### src/rtl/ddr3_test_pkg.sv
// Shared types and constants for the DDR3 memory tester.
// DDR3_TEST_LFSR_EN selects the LFSR data pattern; these definitions are
// harmless when it is undefined.
package ddr3_test_pkg;

  typedef enum logic [2:0] {
    ST_IDLE,
    ST_WAIT_CAL,
    ST_WRITE,
    ST_READ,
    ST_DRAIN,
    ST_DONE,
    ST_CAL_ERR
  } state_e;

  // Galois form of x^32+x^22+x^2+x+1, right-shifting
  localparam logic [31:0] LFSR_POLY = 32'h8020_0003;
  localparam logic [31:0] LFSR_SEED = 32'hACE1_0001;

  // Width needed to hold 0..max_outst
  function automatic int unsigned outst_w(input int unsigned max_outst);
    return $clog2(max_outst + 1);
  endfunction

  function automatic logic [31:0] lfsr_next(input logic [31:0] s);
    return (s >> 1) ^ (s[0] ? LFSR_POLY : 32'h0);
  endfunction

endpackage

### src/rtl/ddr3_mem_tester_if.sv
// Avalon-MM master bus between the tester and the memory controller.
interface ddr3_mem_tester_if #(
  parameter int unsigned ADDR_W = 24,
  parameter int unsigned DATA_W = 64
) ();

  logic [ADDR_W-1:0]   avm_address;
  logic                avm_write;
  logic                avm_read;
  logic [DATA_W-1:0]   avm_writedata;
  logic [DATA_W/8-1:0] avm_byteenable;
  logic                avm_waitrequest;
  logic [DATA_W-1:0]   avm_readdata;
  logic                avm_readdatavalid;

  modport master (
    output avm_address, avm_write, avm_read, avm_writedata, avm_byteenable,
    input  avm_waitrequest, avm_readdata, avm_readdatavalid
  );

  modport slave (
    input  avm_address, avm_write, avm_read, avm_writedata, avm_byteenable,
    output avm_waitrequest, avm_readdata, avm_readdatavalid
  );

endinterface

### src/rtl/ddr3_pattern_gen.sv
// Test data pattern source. Even 32-bit lanes carry the base word, odd
// lanes its inverse. Base word is the word address by default, or a
// 32-bit Galois LFSR when DDR3_TEST_LFSR_EN is defined.
module ddr3_pattern_gen
  import ddr3_test_pkg::*;
#(
  parameter int unsigned ADDR_W = 24,
  parameter int unsigned DATA_W = 64
) (
  input  logic              clk,
  input  logic              rst_n,
  input  logic [ADDR_W-1:0] address_i,
  input  logic              advance_i,
  input  logic              reseed_i,
  output logic [DATA_W-1:0] pattern_o
);

  logic [31:0] word;

`ifdef DDR3_TEST_LFSR_EN
  logic [31:0] lfsr_q, lfsr_d;
  logic        unused_addr;

  // Reseed has priority over advance
  always_comb begin
    lfsr_d = lfsr_q;
    if (reseed_i)       lfsr_d = LFSR_SEED;
    else if (advance_i) lfsr_d = lfsr_next(lfsr_q);
  end

  // LFSR state register
  always_ff @(posedge clk or negedge rst_n) begin
    if (!rst_n) lfsr_q <= LFSR_SEED;
    else        lfsr_q <= lfsr_d;
  end

  assign word        = lfsr_q;
  assign unused_addr = &{1'b0, address_i};
`else
  logic unused_ctl;

  assign word       = 32'(address_i);
  assign unused_ctl = &{1'b0, clk, rst_n, advance_i, reseed_i};
`endif

  // Replicate base word across lanes, inverting odd lanes
  always_comb begin
    pattern_o = '0;
    for (int unsigned i = 0; i < DATA_W / 32; i++) begin
      pattern_o[i*32 +: 32] = i[0] ? ~word : word;
    end
  end

endmodule

### src/rtl/ddr3_mem_tester.sv
// DDR3 memory tester: waits for calibration, writes a pattern over
// 0..END_ADDR, reads it back with up to MAX_OUTST reads in flight and
// counts mismatches. Define DDR3_TEST_LFSR_EN for the LFSR pattern.
module ddr3_mem_tester
  import ddr3_test_pkg::*;
#(
  parameter int unsigned       ADDR_W    = 24,
  parameter int unsigned       DATA_W    = 64,
  parameter logic [ADDR_W-1:0] END_ADDR  = ADDR_W'(24'hFF_FFFF),
  parameter int unsigned       MAX_OUTST = 8
) (
  input  logic                 clk,
  input  logic                 reset_n,
  input  logic                 start,
  input  logic                 init_done,
  input  logic                 cal_success,
  input  logic                 cal_fail,
  ddr3_mem_tester_if.master    avm,
  output logic                 busy,
  output logic                 done,
  output logic                 pass,
  output logic                 fail,
  output logic [15:0]          err_count,
  output logic [ADDR_W-1:0]    first_err_addr
);

  localparam int unsigned     OW        = outst_w(MAX_OUTST);
  localparam logic [OW-1:0]   OUTST_MAX = OW'(MAX_OUTST);

  state_e            state_q, state_d;
  logic [ADDR_W-1:0] addr_q, addr_d;
  logic [ADDR_W-1:0] cmp_ptr_q, cmp_ptr_d;
  logic [OW-1:0]     outst_q, outst_d;
  logic [15:0]       err_q, err_d;
  logic [ADDR_W-1:0] ferr_q, ferr_d;
  logic              pass_q, pass_d, fail_q, fail_d, done_q, done_d;

  logic [DATA_W-1:0] wr_pat, cmp_pat;
  logic              rd_en, wr_acc, rd_iss, rd_ret, mism, run_start, enter_read;

  assign rd_en      = (state_q == ST_READ) && (outst_q < OUTST_MAX);
  assign wr_acc     = (state_q == ST_WRITE) && !avm.avm_waitrequest;
  assign rd_iss     = rd_en && !avm.avm_waitrequest;
  assign rd_ret     = avm.avm_readdatavalid && (state_q inside {ST_READ, ST_DRAIN});
  assign mism       = rd_ret && (avm.avm_readdata != cmp_pat);
  assign run_start  = start && (state_q inside {ST_IDLE, ST_DONE, ST_CAL_ERR});
  assign enter_read = wr_acc && (addr_q == END_ADDR);

  ddr3_pattern_gen #(.ADDR_W(ADDR_W), .DATA_W(DATA_W)) u_wr_pat (
    .clk       (clk),
    .rst_n     (reset_n),
    .address_i (addr_q),
    .advance_i (wr_acc),
    .reseed_i  (run_start),
    .pattern_o (wr_pat)
  );

  ddr3_pattern_gen #(.ADDR_W(ADDR_W), .DATA_W(DATA_W)) u_cmp_pat (
    .clk       (clk),
    .rst_n     (reset_n),
    .address_i (cmp_ptr_q),
    .advance_i (rd_ret),
    .reseed_i  (enter_read),
    .pattern_o (cmp_pat)
  );

  // Commands depend only on registered state, so they hold under waitrequest
  assign avm.avm_address    = addr_q;
  assign avm.avm_write      = (state_q == ST_WRITE);
  assign avm.avm_read       = rd_en;
  assign avm.avm_writedata  = (state_q == ST_WRITE) ? wr_pat : '0;
  assign avm.avm_byteenable = '1;

  assign busy           = state_q inside {ST_WAIT_CAL, ST_WRITE, ST_READ, ST_DRAIN};
  assign done           = done_q;
  assign pass           = pass_q;
  assign fail           = fail_q;
  assign err_count      = err_q;
  assign first_err_addr = ferr_q;

  // Next-state and datapath updates for the test sequencer
  always_comb begin
    state_d   = state_q;
    addr_d    = addr_q;
    cmp_ptr_d = cmp_ptr_q;
    outst_d   = outst_q;
    err_d     = err_q;
    ferr_d    = ferr_q;
    pass_d    = pass_q;
    fail_d    = fail_q;
    done_d    = done_q;

    unique case ({rd_iss, rd_ret})
      2'b10:   outst_d = outst_q + 1'b1;
      2'b01:   outst_d = outst_q - 1'b1;
      default: outst_d = outst_q;
    endcase

    // err_d is settled here so the DONE verdict below sees the final compare
    if (rd_ret) begin
      cmp_ptr_d = (cmp_ptr_q == END_ADDR) ? '0 : cmp_ptr_q + 1'b1;
      if (mism) begin
        if (err_q == 16'h0000) ferr_d = cmp_ptr_q;
        if (err_q != 16'hFFFF) err_d  = err_q + 1'b1;
      end
    end

    unique case (state_q)
      ST_IDLE, ST_DONE, ST_CAL_ERR: begin
        if (run_start) begin
          state_d   = ST_WAIT_CAL;
          addr_d    = '0;
          cmp_ptr_d = '0;
          err_d     = '0;
          ferr_d    = '0;
          pass_d    = 1'b0;
          fail_d    = 1'b0;
          done_d    = 1'b0;
        end
      end
      ST_WAIT_CAL: begin
        if (cal_fail) begin
          state_d = ST_CAL_ERR;
          done_d  = 1'b1;
          fail_d  = 1'b1;
          pass_d  = 1'b0;
        end else if (init_done && cal_success) begin
          state_d = ST_WRITE;
          addr_d  = '0;
        end
      end
      ST_WRITE: begin
        if (wr_acc) begin
          if (addr_q == END_ADDR) begin
            state_d = ST_READ;
            addr_d  = '0;
          end else begin
            addr_d = addr_q + 1'b1;
          end
        end
      end
      ST_READ: begin
        if (rd_iss) begin
          if (addr_q == END_ADDR) begin
            state_d = ST_DRAIN;
            addr_d  = '0;
          end else begin
            addr_d = addr_q + 1'b1;
          end
        end
      end
      ST_DRAIN: begin
        if (rd_ret && (cmp_ptr_q == END_ADDR)) begin
          state_d = ST_DONE;
          pass_d  = (err_d == 16'h0000);
          fail_d  = (err_d != 16'h0000);
          done_d  = 1'b1;
        end
      end
      default: state_d = ST_IDLE;
    endcase
  end

  // State and datapath registers
  always_ff @(posedge clk or negedge reset_n) begin
    if (!reset_n) begin
      state_q   <= ST_IDLE;
      addr_q    <= '0;
      cmp_ptr_q <= '0;
      outst_q   <= '0;
      err_q     <= '0;
      ferr_q    <= '0;
      pass_q    <= 1'b0;
      fail_q    <= 1'b0;
      done_q    <= 1'b0;
    end else begin
      state_q   <= state_d;
      addr_q    <= addr_d;
      cmp_ptr_q <= cmp_ptr_d;
      outst_q   <= outst_d;
      err_q     <= err_d;
      ferr_q    <= ferr_d;
      pass_q    <= pass_d;
      fail_q    <= fail_d;
      done_q    <= done_d;
    end
  end

endmodule

### src/flat_wrapper.sv
// flat-port wrapper written by rule: the top's interface ports become plain ports
module ddr3_mem_tester_flat import ddr3_test_pkg::*;
#(
  parameter int unsigned       ADDR_W    = 24,
  parameter int unsigned       DATA_W    = 64,
  parameter logic [ADDR_W-1:0] END_ADDR  = ADDR_W'(24'hFF_FFFF),
  parameter int unsigned       MAX_OUTST = 8
)
  (clk, reset_n, start, init_done, cal_success, cal_fail, busy, done, pass, fail, err_count, first_err_addr, avm_avm_address, avm_avm_write, avm_avm_read, avm_avm_writedata, avm_avm_byteenable, avm_avm_waitrequest, avm_avm_readdata, avm_avm_readdatavalid);
  ddr3_mem_tester_if #(.ADDR_W(ADDR_W), .DATA_W(DATA_W)) avm_i ();
  input  logic clk;
  input  logic reset_n;
  input  logic start;
  input  logic init_done;
  input  logic cal_success;
  input  logic cal_fail;
  output logic busy;
  output logic done;
  output logic pass;
  output logic fail;
  output logic [15:0] err_count;
  output logic [ADDR_W-1:0] first_err_addr;
  output wire logic [$bits(avm_i.avm_address)-1:0] avm_avm_address;
  output wire logic [$bits(avm_i.avm_write)-1:0] avm_avm_write;
  output wire logic [$bits(avm_i.avm_read)-1:0] avm_avm_read;
  output wire logic [$bits(avm_i.avm_writedata)-1:0] avm_avm_writedata;
  output wire logic [$bits(avm_i.avm_byteenable)-1:0] avm_avm_byteenable;
  input wire logic [$bits(avm_i.avm_waitrequest)-1:0] avm_avm_waitrequest;
  input wire logic [$bits(avm_i.avm_readdata)-1:0] avm_avm_readdata;
  input wire logic [$bits(avm_i.avm_readdatavalid)-1:0] avm_avm_readdatavalid;
  assign avm_avm_address = avm_i.avm_address;
  assign avm_avm_write = avm_i.avm_write;
  assign avm_avm_read = avm_i.avm_read;
  assign avm_avm_writedata = avm_i.avm_writedata;
  assign avm_avm_byteenable = avm_i.avm_byteenable;
  assign avm_i.avm_waitrequest = avm_avm_waitrequest;
  assign avm_i.avm_readdata = avm_avm_readdata;
  assign avm_i.avm_readdatavalid = avm_avm_readdatavalid;
  ddr3_mem_tester #(.ADDR_W(ADDR_W), .DATA_W(DATA_W), .END_ADDR(END_ADDR), .MAX_OUTST(MAX_OUTST)) u_core (.clk(clk), .reset_n(reset_n), .start(start), .init_done(init_done), .cal_success(cal_success), .cal_fail(cal_fail), .avm(avm_i), .busy(busy), .done(done), .pass(pass), .fail(fail), .err_count(err_count), .first_err_addr(first_err_addr));
endmodule
### config.mk
export PLATFORM = asap7
export DESIGN_NAME = ddr3_mem_tester_flat
export DESIGN_NICKNAME = d
export VERILOG_FILES = /design/src/rtl/ddr3_test_pkg.sv /design/src/rtl/ddr3_mem_tester_if.sv /design/src/rtl/ddr3_pattern_gen.sv /design/src/rtl/ddr3_mem_tester.sv /design/src/flat_wrapper.sv
export SDC_FILE = /design/constraint.sdc
export NUM_CORES = 1
export LEC_CHECK = 0
export ABC_AREA = 1
export CORE_MARGIN = 1.5
export CORE_UTILIZATION = 59
export CORNER = BC
export CTS_BUF_LIST = BUFx2_ASAP7_75t_R
export DETAILED_ROUTE_END_ITERATION = 7
export DONT_BUFFER_PORTS = 1
export PLACE_DENSITY = 0.79
export SLEW_MARGIN = 20
export SYNTH_ARGS = -nofsm -noshare
export SYNTH_HDL_FRONTEND = slang
export SYNTH_SLANG_ARGS = --single-unit
### constraint.sdc
# times in ps, capacitances in fF
create_clock -name clk -period 470 [get_ports clk]
set_input_delay 70.5 -clock clk [delete_from_list [all_inputs] [get_ports clk]]
set_output_delay 70.5 -clock clk [all_outputs]
set_load 5 [all_outputs]
-- Yosys cells after proc, flatten, opt, wreduce, memory -nomap -nowiden
Cells that the tools add are included.
- register bits: 98
- word-level logic and storage cells: 103
- output and inout port bits: 142
- bits of input ports: 72
- reduce and logical (&&, ||, !) cells: 23
- multiplexer cells: 41
- $lt $le $gt $ge: 1
- bitwise gates (word level): 2
- equality and inequality tests: 22
- add/subtract/negate cells: 5
- operators by type and width (kind ; count):
    $mux W24 ; 15
    $pmux W24 S4 ; 1
    $mux W16 ; 5
    $mux W64 ; 1
    $ne A64 B64 Y1 ; 1
    $not A24 Y32 ; 2
    $add A24 B1 Y24 const B ; 2
    $eq A24 B24 Y1 const B ; 2
    $logic_not A16 Y1 ; 2
    $mux W3 ; 8
    $add A16 B1 Y16 const B ; 1
    $ne A16 B16 Y1 const B ; 1
    $reduce_bool A16 Y1 ; 1
    $pmux W3 S5 ; 1
    $ne A2 B2 Y1 const B ; 5
    $eq A3 B3 Y1 const B ; 3
    $pmux W1 S3 ; 3
    $logic_and A1 B1 Y1 ; 8
    $ne A2 B1 Y1 const B ; 4
    $pmux W4 S2 ; 1
    $reduce_bool A4 Y1 ; 2
    $reduce_and A7 Y1 ; 1
    $eq A3 B2 Y1 const B ; 2
    $mux W1 ; 6
    other kinds (14) ; 16

-- Logic depth before layout (Yosys ltp)
Gate-level depths: netlist of run 1.
- depth after elaboration: 9
- mapped depth: 17
- mapped depth without buffers: 16

-- Cells and area by module
Synthesis of run 1 repeated with hierarchy kept, for this count alone.
- cells, all modules: 1119
- area total of the unflattened synthesis: 132.255 um^2
- by module, submodules not included (module ; area an instance (um^2) ; cells each ; instances ; sequential area each (um^2)):
    ddr3_mem_tester ; 122.749 ; 987 ; 1 ; 37.150
    ddr3_pattern_gen ; 4.753 ; 66 ; 2 ; 0.000

-- Least setup slack after synthesis of run 1
OpenSTA, ideal clock, no wires.
- path type: input port to flip-flop
- start: in avm_avm_readdata[50]
- end: reg u_core.ferr_q[14] (netlist: u_core.first_err_addr[14])
- arrival time: 282.0 ps
- slack: 173.2 ps
- buffers on the path: 2
- stages on the path: 12
- library setup time: 14.8 ps
- required time: 455.2 ps
- path through: XNOR2x2 -> NAND2x1 -> NOR2x1 -> NAND2x1 -> NOR2x1 -> NAND2x1 -> OAI21x1 -> BUFx6f -> OR4x1 -> BUFx3 -> NAND2x1 -> OA211x2
- longest elaborated chain between the ends: 6
- ends and longest elaborated chain (what ; line ; source):
    start, declared ; flat_wrapper.sv:29 ; input wire logic [$bits(avm_i.avm_readdata)-1:0] avm_avm_readdata;
    $ne A64 B64 Y1 (*) ; ddr3_mem_tester.sv:45 ; assign mism = rd_ret && (avm.avm_readdata != cmp_pat);
    $logic_and A1 B1 Y1 (*) ; ddr3_mem_tester.sv:45 ;
    $mux W24 (*) ; ddr3_mem_tester.sv:102 ; if (mism) begin
    $mux W24 (*) ; ddr3_mem_tester.sv:100 ; if (rd_ret) begin
    $mux W24 ; ddr3_mem_tester.sv:110 ; if (run_start) begin
    $mux W24 (*) ; ddr3_mem_tester.sv:108 ; unique case (state_q)
    net u_core.ferr_d[14] ; ddr3_mem_tester.sv:35 ; logic [ADDR_W-1:0] ferr_q, ferr_d;
    end signal, assigned ; ddr3_mem_tester.sv:182 ; ferr_q <= ferr_d;
    end, declared ; ddr3_mem_tester.sv:35 ;
The timed path passes the listed nets; every way through them passes the cells marked *.
A chain may end at the register's enable or synchronous reset.

-- Final worst setup path of run 1
- start: reg u_core.state_q[1]
- end: reg u_core.ferr_q[12] (netlist: u_core.first_err_addr[12])
- longest elaborated chain between the ends: 8
- elaborated cells between the ends (all ways): 15
- classes of those cells: 4 x eq/ne; 4 x mux; 7 x reduce/logical
- ends and longest elaborated chain (what ; line ; source):
    start, declared ; ddr3_mem_tester.sv:30 ; state_e state_q, state_d;
    start signal, assigned ; ddr3_mem_tester.sv:177 ; state_q <= state_d;
    $eq A3 B2 Y1 or $eq A3 B3 Y1 (tied branches) ; ddr3_mem_tester.sv:44 ; assign rd_ret = avm.avm_readdatavalid && (state_q inside {ST_READ, ST_DRAIN});
    $reduce_bool A2 Y1 ; ddr3_mem_tester.sv:44 ;
    $logic_and A1 B1 Y1 ; ddr3_mem_tester.sv:44 ;
    $logic_and A1 B1 Y1 ; ddr3_mem_tester.sv:45 ;
    $mux W24 ; ddr3_mem_tester.sv:102 ;
    $mux W24 ; ddr3_mem_tester.sv:100 ;
    $mux W24 ; ddr3_mem_tester.sv:110 ;
    $mux W24 (*) ; ddr3_mem_tester.sv:108 ;
    net u_core.ferr_d[12] ; ddr3_mem_tester.sv:35 ;
Marked as above.

==> flow_summary_export.csv, run 1 <==
group,metric,value,unit
placement,place_congestion,0.5606,
timing,hold_viol,0,
die,die_area,289.7,um2
pwr,power.density,10130,nW/um2
die,floorplan.initialDensity,60.22,%
route,route.detailed.drc,0,
final_layout,syn2layout_area_growth,3.570,%
pwr,leakage,63.97,nW
final_layout,nets,1073,
logic_synthesis,async_flop_share,100.0,%
clocking,cts_resized,0,
logic_synthesis,ys_ff_latch,98,
clocking,clock-sinks,98,
global_route,grt_max_degree,90,
worst_setup_path,critPathLaunch,"u_core.state_q[1]$_DFFE_PN0P_",
worst_setup_path,crit_type,"reg -> reg",
timing,rsz0062_at_grt,"no",
clocking,clk_latency,52,ps
clocking,clkTransAtPathRegs,37,ps
global_route,grt_pass1_wl,3703,um
placement,dp.cells,1089,
worst_setup_path,worstPathArrival,401,ps
global_route,gr-usage-all-layers,9.958,%
logic_synthesis,synth_seq_area_share,32.03,%
timing,fin_crit,353.8,ps
die,coreArea,192.6,um2
hold_path,hp-class,"in -> async",
timing,setup_tns,0,ps
timing,fmax,2826,MHz
timing,fin_worst_skew,5.619,ps
final_layout,drive_above_1_share,18.92,%
die,boundaryPins,214,
worst_setup_path,critPathCaptureType,"flip-flop",
worst_setup_path,worstPathMaxFanout,49,
clocking,postCtsSetupBuffers,0,
logic_synthesis,mappedNetlistArea,116.0,um2
timing,relSlewSlack,28.68,%
route,first_pass_iters,4,
timing,min_period_over_period,75.28,%
logic_synthesis,ys_types,41,
clocking,htreeDepth,3,
global_route,grt-ovfl-total,0,
global_route,grt_pass1_vias,7016,
pwr,irDropWorstVdd,3.383,mV
route,routed-via-count,7712,
clocking,ctsHoldBuffers,1,
placement,hpwlAfterDp,1881,um
route,drt-initial-drc-count,114,
placement,port_buffers,0,
job,maxCapViolCount,0,
clocking,cts_tree,"built",
route,viasPerCell,6.973,
final_layout,antenna-diode-count,0,
logic_synthesis,yosys_warnings,1,
status,status,"finished, final reports clean",
worst_setup_path,critPathRequiredTime,518,ps
route,antenna_left,0,
worst_setup_path,r2r_start,"u_core.state_q[1]$_DFFE_PN0P_",
route,finalWirelength,2400,um
timing,setup_violations,0,
timing,slew_violations,0,
logic_synthesis,avgSynthCellArea,0.1235,um2
clocking,cts_root_buf,"BUFx2",
die,die_w,17.02,um
final_layout,fin_cells,1106,
logic_synthesis,syn_inst,939,
clocking,cts_buffers,9,
clocking,clockBufferDepth,2,
die,rows,51,
worst_setup_path,cp-start-kind,"flip-flop",
logic_synthesis,synth_flop_cell,"DFFASRHQNx1",
route,wire_per_inst,2.170,um
timing,worst_pin_slew,228.2,ps
die,die_h,17.02,um
registers in the layout (all words and copies together), names as in the netlist:
register and count:
u_core.avm.avm_address 24, u_core.cmp_ptr_q 24, u_core.first_err_addr 24, u_core.err_count 16
u_core.outst_q 4, u_core.state_q 3, u_core.done 1, u_core.fail 1
u_core.pass 1
cell families (layout without fill, tap and decap cells):
kind of cell	count (synthesis)	in the layout	synth area share [%]
fa+ha+maj	2	2	0.3520
flops	98	98	32.03
xor+xnor	86	86	12.11
other cells	2	114	0.07542
simple gates	451	451	35.66
buf+inv	199	152	10.13
compound gates	101	101	9.642
layer usage:
| layer | vias to the layer above | global-route usage (%) | routed length (um) |
|---|---|---|---|
| M3 | 573 | 18.27 | 1079 |
| M6 | 0 | 0 | 0 |
| M1 | 2877 | - | - |
| M4 | 125 | 5.009 | 343 |
| M2 | 4137 | 23.12 | 857 |
| M5 | 0 | 2.789 | 120 |
| M7 | - | 0 | 0 |
cell usage after synthesis, drive strengths merged, types with 3 or more instances:
cell type,count,area [um2]
AND4,5,0.5103
OA21,17,1.735
AOI211,3,0.5249
NOR2,109,9.710
OR4,6,0.6124
NAND3,7,1.254
AOI21,17,1.983
NAND2,177,15.78
AO21,18,1.575
AND3,94,8.369
AND2,38,3.441
OA211,25,2.916
DFFASRHQN,98,37.15
INV,129,5.745
OAI21,20,2.333
OR3,3,0.2624
XNOR2,46,7.611
BUF,70,6.007
XOR2,40,6.430
OR5,6,0.6998
placed cells by master, fill, tap and decap left out, types with 20 or more instances in the layout:
cell type      n
XOR2x2        39
INVx1        125
TIEHIx1      106
OAI21x1       20
DFFASRHQNx1   98
XNOR2x2       30
AND2x2        36
NAND2x1      172
OA211x2       25
AND3x1        91
NOR2x1       106
critical path: stages, from the launching register on:
cell and delay (ps):
DFFASRHQNx1 63, INVx1 22, NAND2x1 15, NAND3x1 17, NAND2x1 12, NOR2x1 9
BUFx3 30, INVx1 92, OA211x2 73
final cells by class:
| type | instances | area [um2] |
|---|---|---|
| Fill cell | 1119 | 72.46 |
| Multi-Input combinational cell | 640 | 67.00 |
| Sequential cell | 98 | 37.15 |
| Inverter | 129 | 5.745 |
| Tie cell | 114 | 4.986 |
| Tap cell | 102 | 2.974 |
| Timing Repair Buffer | 7 | 0.8894 |
| Clock inverter | 7 | 0.7290 |
| Clock buffer | 9 | 0.6561 |
through the flow:
step	utilization, %	hold slack [ps]	instance area [um2]	worst slack (ps)	power [mW]
2_1_floorplan	-	38.28	120.9	173.2	1.055
3_3_place_gp	61.62	39.91	118.7	130.8	1.070
3_5_place_dp	61.62	40.42	118.7	129.4	1.075
4_1_cts	62.37	1.276	120.1	125.6	1.222
5_1_grt	62.37	2.834	120.1	104.4	1.262
6_report	62.37	2.964	120.1	116.2	1.217
final timing paths:
kind	endpoint	slack [ps]	cells after the start
min in group clk	u_core.fail$_DFFE_PN0P_	37	3
worst max-delay path	u_core.first_err_addr[12]$_DFF_PN0_	116	8
worst min register to register	u_core.done$_DFFE_PN0P_	40	1
worst max register to register	u_core.first_err_addr[12]$_DFF_PN0_	116	8
max in group asynchronous	u_core.cmp_ptr_q[3]$_DFF_PN0_	430	1
worst min-delay path	u_core.cmp_ptr_q[7]$_DFF_PN0_	3	0
report_power, final:
group	switching (mW)	total, mW	internal (mW)	leakage [nW]
logic	0.475	0.730	0.255	53.1
clock network	0.113	0.148	0.0349	0.746
registers	0.0536	0.339	0.285	10.1
(Power assumes the default switching activity.)
==> run 2, diff against run 1 <==
==> constraint.sdc (replaced) <==
# times in ps, capacitances in fF
create_clock -name clk -period 330 [get_ports clk]
set_input_delay 49.5 -clock clk [delete_from_list [all_inputs] [get_ports clk]]
set_output_delay 49.5 -clock clk [all_outputs]
set_load 5 [all_outputs]
==> flow_summary_export.csv, run 2 (synthesis gave the netlist of run 1 again) <==
group,metric,value,unit
status,status,"finished, final reports clean",
final_layout,final_common_cell,"NAND2x1",
die,floorplan.initialDensity,60.22,%
clocking,cts_tree,"built",
timing,setup_tns,0,ps
worst_setup_path,cp-start-kind,"flip-flop",
final_layout,num-fill-cells,1088,
die,coreArea,192.6,um2
worst_setup_path,worstPathArrival,351,ps
clocking,cts_root_buf,"BUFx2",
placement,hpwlAfterDp,1919,um
placement,placed_area,120.1,um2
clocking,clock-sinks,98,
timing,fin_crit,312.5,ps
clocking,clk_latency,52,ps
final_layout,syn2layout_area_growth,4.752,%
route,routed-via-count,7773,
global_route,gr-usage-all-layers,9.975,%
final_layout,multi_input_area,67.00,um2
route,route.detailed.drc,0,
worst_setup_path,critPathCaptureType,"flip-flop",
worst_setup_path,r2r_end,"u_core.fail$_DFFE_PN0P_",
global_route,grt_max_degree,99,
route,viasPerCell,6.928,
placement,port_buffers,0,
timing,slew_violations,0,
final_layout,drive_above_1_share,20.20,%
clocking,clockBufferDepth,2,
final_layout,regArea,37.15,um2
placement,dpl_worst_slack,25.48,ps
die,die_area,289.7,um2
worst_setup_path,cp_cell_sequence,"XOR2x2, NOR2x1, NAND2x1, NOR2x1, NAND2x1, NOR2x1, AOI21x1, BUFx3, NAND2x1, NAND2x1, NOR2x1, NAND2x1, NOR2x1, NAND2x1, AOI21x1, AOI21x1",
worst_setup_path,r2r_start,"u_core.cmp_ptr_q[9]$_DFF_PN0_",
final_layout,antenna-diode-count,0,
timing,relSlewSlack,47.34,%
worst_setup_path,critPathRequiredTime,368,ps
worst_setup_path,path_buf_inv,1,
timing,fin_worst_skew,5.496,ps
worst_setup_path,rrSetupSlack,17,ps
clocking,postCtsSetupBuffers,0,
global_route,grt_pass1_wl,3673,um
timing,min_period_over_period,94.71,%
die,rows,51,
clocking,cts_buffers,9,
clocking,htreeDepth,3,
hold_path,hp-class,"in -> async",
clocking,ctsHoldBuffers,1,
timing,fmax,3200,MHz
global_route,grt_pass1_vias,7077,
worst_setup_path,cpPeakStageDelay,74,ps
die,die_w,17.02,um
pwr,irDropWorstVdd,5.148,mV
worst_setup_path,worst_r2r_path_depth,16,
timing,hold_viol,0,
global_route,grt-ovfl-total,0,
route,antenna_left,0,
final_layout,postLayoutCellArea,121.5,um2
placement,place_congestion,0.5805,
worst_setup_path,path_delay_family,"simple AND/OR/NAND/NOR gates",
timing,setup_slack,17.47,ps
pwr,power.density,14470,nW/um2
clocking,clkTransAtPathRegs,34,ps
route,finalWirelength,2413,um
worst_setup_path,crit_path_frequent_cell,"NAND2x1",
final_layout,final_core_util,63.09,%
worst_setup_path,worstPathMaxFanout,15,
final_layout,nets,1090,
pwr,leakage,65.86,nW
worst_setup_path,crit_type,"reg -> reg",
worst_setup_path,slowest_stage,"DFFASRHQNx1",
timing,rsz0062_at_grt,"no",
route,wire_per_inst,2.151,um
final_layout,final_cell_mix,"172 x NAND2x1, 125 x INVx1, 106 x NOR2x1, 106 x TIEHIx1, 98 x DFFASRHQNx1",
timing,whs,9.843,ps
timing,setup_violations,0,
die,die_h,17.02,um
route,drt-initial-drc-count,167,
timing,worst_pin_slew,168.5,ps
route,first_pass_iters,4,
die,boundaryPins,214,
job,maxCapViolCount,0,
worst_setup_path,critPathLaunch,"u_core.cmp_ptr_q[9]$_DFF_PN0_",
run 2: worst reg2reg max path, stage by stage, from the launching register on:
cell	delay [ps]
DFFASRHQNx1	74
XOR2x2	38
NOR2x1	8
NAND2x1	11
NOR2x1	13
NAND2x1	13
NOR2x1	10
AOI21x1	9
BUFx3	29
NAND2x1	15
NAND2x1	12
NOR2x1	11
NAND2x1	10
NOR2x1	15
NAND2x1	13
AOI21x1	9
AOI21x1	9
run 2: per-stage QoR:
stage	power, mW	instances
after floorplan	1.502	1051
after global placement	1.549	1105
after detailed placement	1.555	1105
after CTS	1.767	1121
after global routing	1.826	1122
final	1.759	1122
run 2: how the worst max path moves through the flow:
stage,endpoint,slack [ps],cells after the start
after CTS,u_core.fail$_DFFE_PN0P_,19,16
after global routing,u_core.fail$_DFFE_PN0P_,4,16
final,u_core.fail$_DFFE_PN0P_,17,16
after floorplan,u_core.fail$_DFFE_PN0P_,42,14
after detailed placement,u_core.fail$_DFFE_PN0P_,25,16
after global placement,u_core.fail$_DFFE_PN0P_,28,16
run 2: final cells by class:
class | count | share of cell area (%)
multi-input combinational | 640 | 55.14
sequential | 98 | 30.58
inverter | 129 | 4.728
tie | 114 | 4.104
tap | 102 | 2.448
timing repair buffer | 24 | 2.076
clock buffer | 10 | 0.6000
clock inverter | 5 | 0.3240
run 2: metal layers:
metal / part of all wire (%) / wire length [um] / track usage (%)
M2: 35 / 855 / 22.37
M3: 44 / 1071 / 18.20
M4: 15 / 354 / 5.214
M5: 5.4 / 131 / 3.606
M6: 0 / 0 / 0
M7: 0 / 0 / 0
run 2: where the power goes:
part / total, mW / leakage, nW / switching [mW] / internal [mW]
Sequential: 0.478 / 10.1 / 0.0722 / 0.406
Clock: 0.206 / 0.712 / 0.156 / 0.0500
Combinational: 1.07 / 55.0 / 0.690 / 0.383
==> run 3, diff against run 2 <==
--- a/config.mk
+++ b/config.mk
@@ -12,7 +12,7 @@
 export CTS_BUF_LIST = BUFx2_ASAP7_75t_R
 export DETAILED_ROUTE_END_ITERATION = 7
 export DONT_BUFFER_PORTS = 1
-export PLACE_DENSITY = 0.79
+export PLACE_DENSITY = 0.78
 export SLEW_MARGIN = 20
 export SYNTH_ARGS = -nofsm -noshare
 export SYNTH_HDL_FRONTEND = slang
==> flow_summary_export.csv, run 3 (synthesis gave the netlist of run 1 again) <==
group,metric,value,unit
clocking,htreeDepth,3,
worst_setup_path,worst_r2r_path_depth,12,
worst_setup_path,crit_type,"reg -> reg",
timing,fin_worst_skew,5.327,ps
timing,relSlewSlack,7.255,%
route,drt-initial-drc-count,145,
die,die_area,289.7,um2
clocking,clk_latency,52,ps
global_route,gr-usage-all-layers,9.813,%
clocking,clkTransAtPathRegs,35,ps
pwr,irDropWorstVdd,5.190,mV
timing,slew_violations,0,
die,die_w,17.02,um
die,boundaryPins,214,
route,routed-via-count,7968,
route,viasPerCell,6.875,
pwr,leakage,71.93,nW
timing,fmax,3154,MHz
timing,rsz0062_at_grt,"no",
timing,whs,8.656,ps
final_layout,postLayoutCellArea,125.0,um2
route,first_pass_iters,3,
final_layout,nets,1126,
worst_setup_path,critPathRequiredTime,368,ps
worst_setup_path,cp-start-kind,"flip-flop",
timing,min_period_over_period,96.08,%
timing,setup_tns,0,ps
clocking,cts_tree,"built",
placement,hpwlAfterDp,1858,um
timing,fin_crit,317.0,ps
placement,placed_area,119.9,um2
final_layout,syn2layout_area_growth,7.731,%
timing,setup_violations,0,
worst_setup_path,rrSetupSlack,13,ps
final_layout,drive_above_1_share,22.99,%
job,maxCapViolCount,0,
clocking,clockBufferDepth,2,
route,route.detailed.drc,0,
global_route,grt_pass1_wl,3652,um
hold_path,hp-class,"in -> async",
die,floorplan.initialDensity,60.22,%
placement,port_buffers,0,
pwr,power.density,14190,nW/um2
route,antenna_left,0,
route,wire_per_inst,2.086,um
final_layout,antenna-diode-count,0,
final_layout,final_core_util,64.88,%
die,die_h,17.02,um
clocking,cts_root_buf,"BUFx2",
worst_setup_path,worstPathMaxFanout,48,
worst_setup_path,worstPathArrival,355,ps
global_route,grt-ovfl-total,0,
timing,worst_pin_slew,296.8,ps
status,status,"finished, final reports clean",
clocking,clock-sinks,98,
final_layout,final_cell_mix,"172 x NAND2x1, 125 x INVx1, 106 x NOR2x1, 106 x TIEHIx1, 98 x DFFASRHQNx1",
global_route,grt_pass1_vias,7165,
worst_setup_path,critPathCaptureType,"flip-flop",
clocking,cts_buffers,9,
die,coreArea,192.6,um2
placement,place_congestion,0.5541,
die,rows,51,
timing,hold_viol,0,
global_route,grt_max_degree,99,
final_layout,final_common_cell,"NAND2x1",
route,finalWirelength,2418,um
[run 3: cell type report]
cell class | count | area [um2]
fillers | 1118 | 67.64
multi-input cells | 640 | 67.00
flip-flops and latches | 98 | 37.15
repair buffers | 60 | 5.978
inverters | 129 | 5.745
tie cells | 114 | 4.986
well taps | 102 | 2.974
clock buffers | 10 | 0.7290
clock inverters | 6 | 0.3937
[run 3: where the power goes]
| part | switching [mW] | internal [mW] | leakage [nW] |
|---|---|---|---|
| Clock | 0.154 | 0.0489 | 0.680 |
| Sequential | 0.0638 | 0.407 | 10.1 |
| Combinational | 0.703 | 0.396 | 61.1 |
| Total | 0.922 | 0.852 | 71.9 |
[run 3: path summary, 6_finish.rpt]
check,endpoint,startpoint
min in group clk,u_core.fail$_DFFE_PN0P_,start
worst max register to register,u_core.first_err_addr[21]$_DFF_PN0_,u_core.cmp_ptr_q[7]$_DFF_PN0_
max in group asynchronous,u_core.first_err_addr[11]$_DFF_PN0_,reset_n
worst min register to register,u_core.done$_DFFE_PN0P_,u_core.done$_DFFE_PN0P_
worst max-delay path,u_core.first_err_addr[21]$_DFF_PN0_,u_core.cmp_ptr_q[7]$_DFF_PN0_
worst min-delay path,u_core.avm.avm_address[11]$_DFFE_PN0P_,reset_n
[run 3: worst max-delay path, stage by stage (launching register included)]
cell	delay, ps
DFFASRHQNx1	62
XNOR2x2	30
NAND2x1	9
NOR2x1	11
NAND2x1	13
NOR2x1	13
NAND2x1	12
OAI21x1	9
BUFx4f	23
OR4x1	32
BUFx6f	22
NAND2x1	18
OA211x2	22
[run 3: timing repair]
action / 4_1_cts / 5_1_grt
endpoints found under the setup margin: 0 / 21
hold buffers: 1 / 2
setup buffers: 0 / 38
hold endpoints to repair: 98 / 5
[run 3: per-layer routing]
layer  wire length, um  vias up  share of wire [%]  GRT usage, %
M7                   0        -                  0             0
M6                   0        0                  0             0
M5                 133        0                5.5         3.508
M4                 371      125                 15         5.336
M3                1088      569                 45         17.77
M2                 824     4292                 34         22.02
M1                   -     2982                  -             -
[run 3: metrics by stage]
stage / setup slack [ps] / instances / power, mW
4_1_cts: 10.84 / 1119 / 1.761
6_report: 12.95 / 1159 / 1.774
3_5_place_dp: 17.50 / 1102 / 1.553
2_1_floorplan: 41.60 / 1051 / 1.502
5_1_grt: 2.355 / 1159 / 1.840
3_3_place_gp: 19.72 / 1102 / 1.547
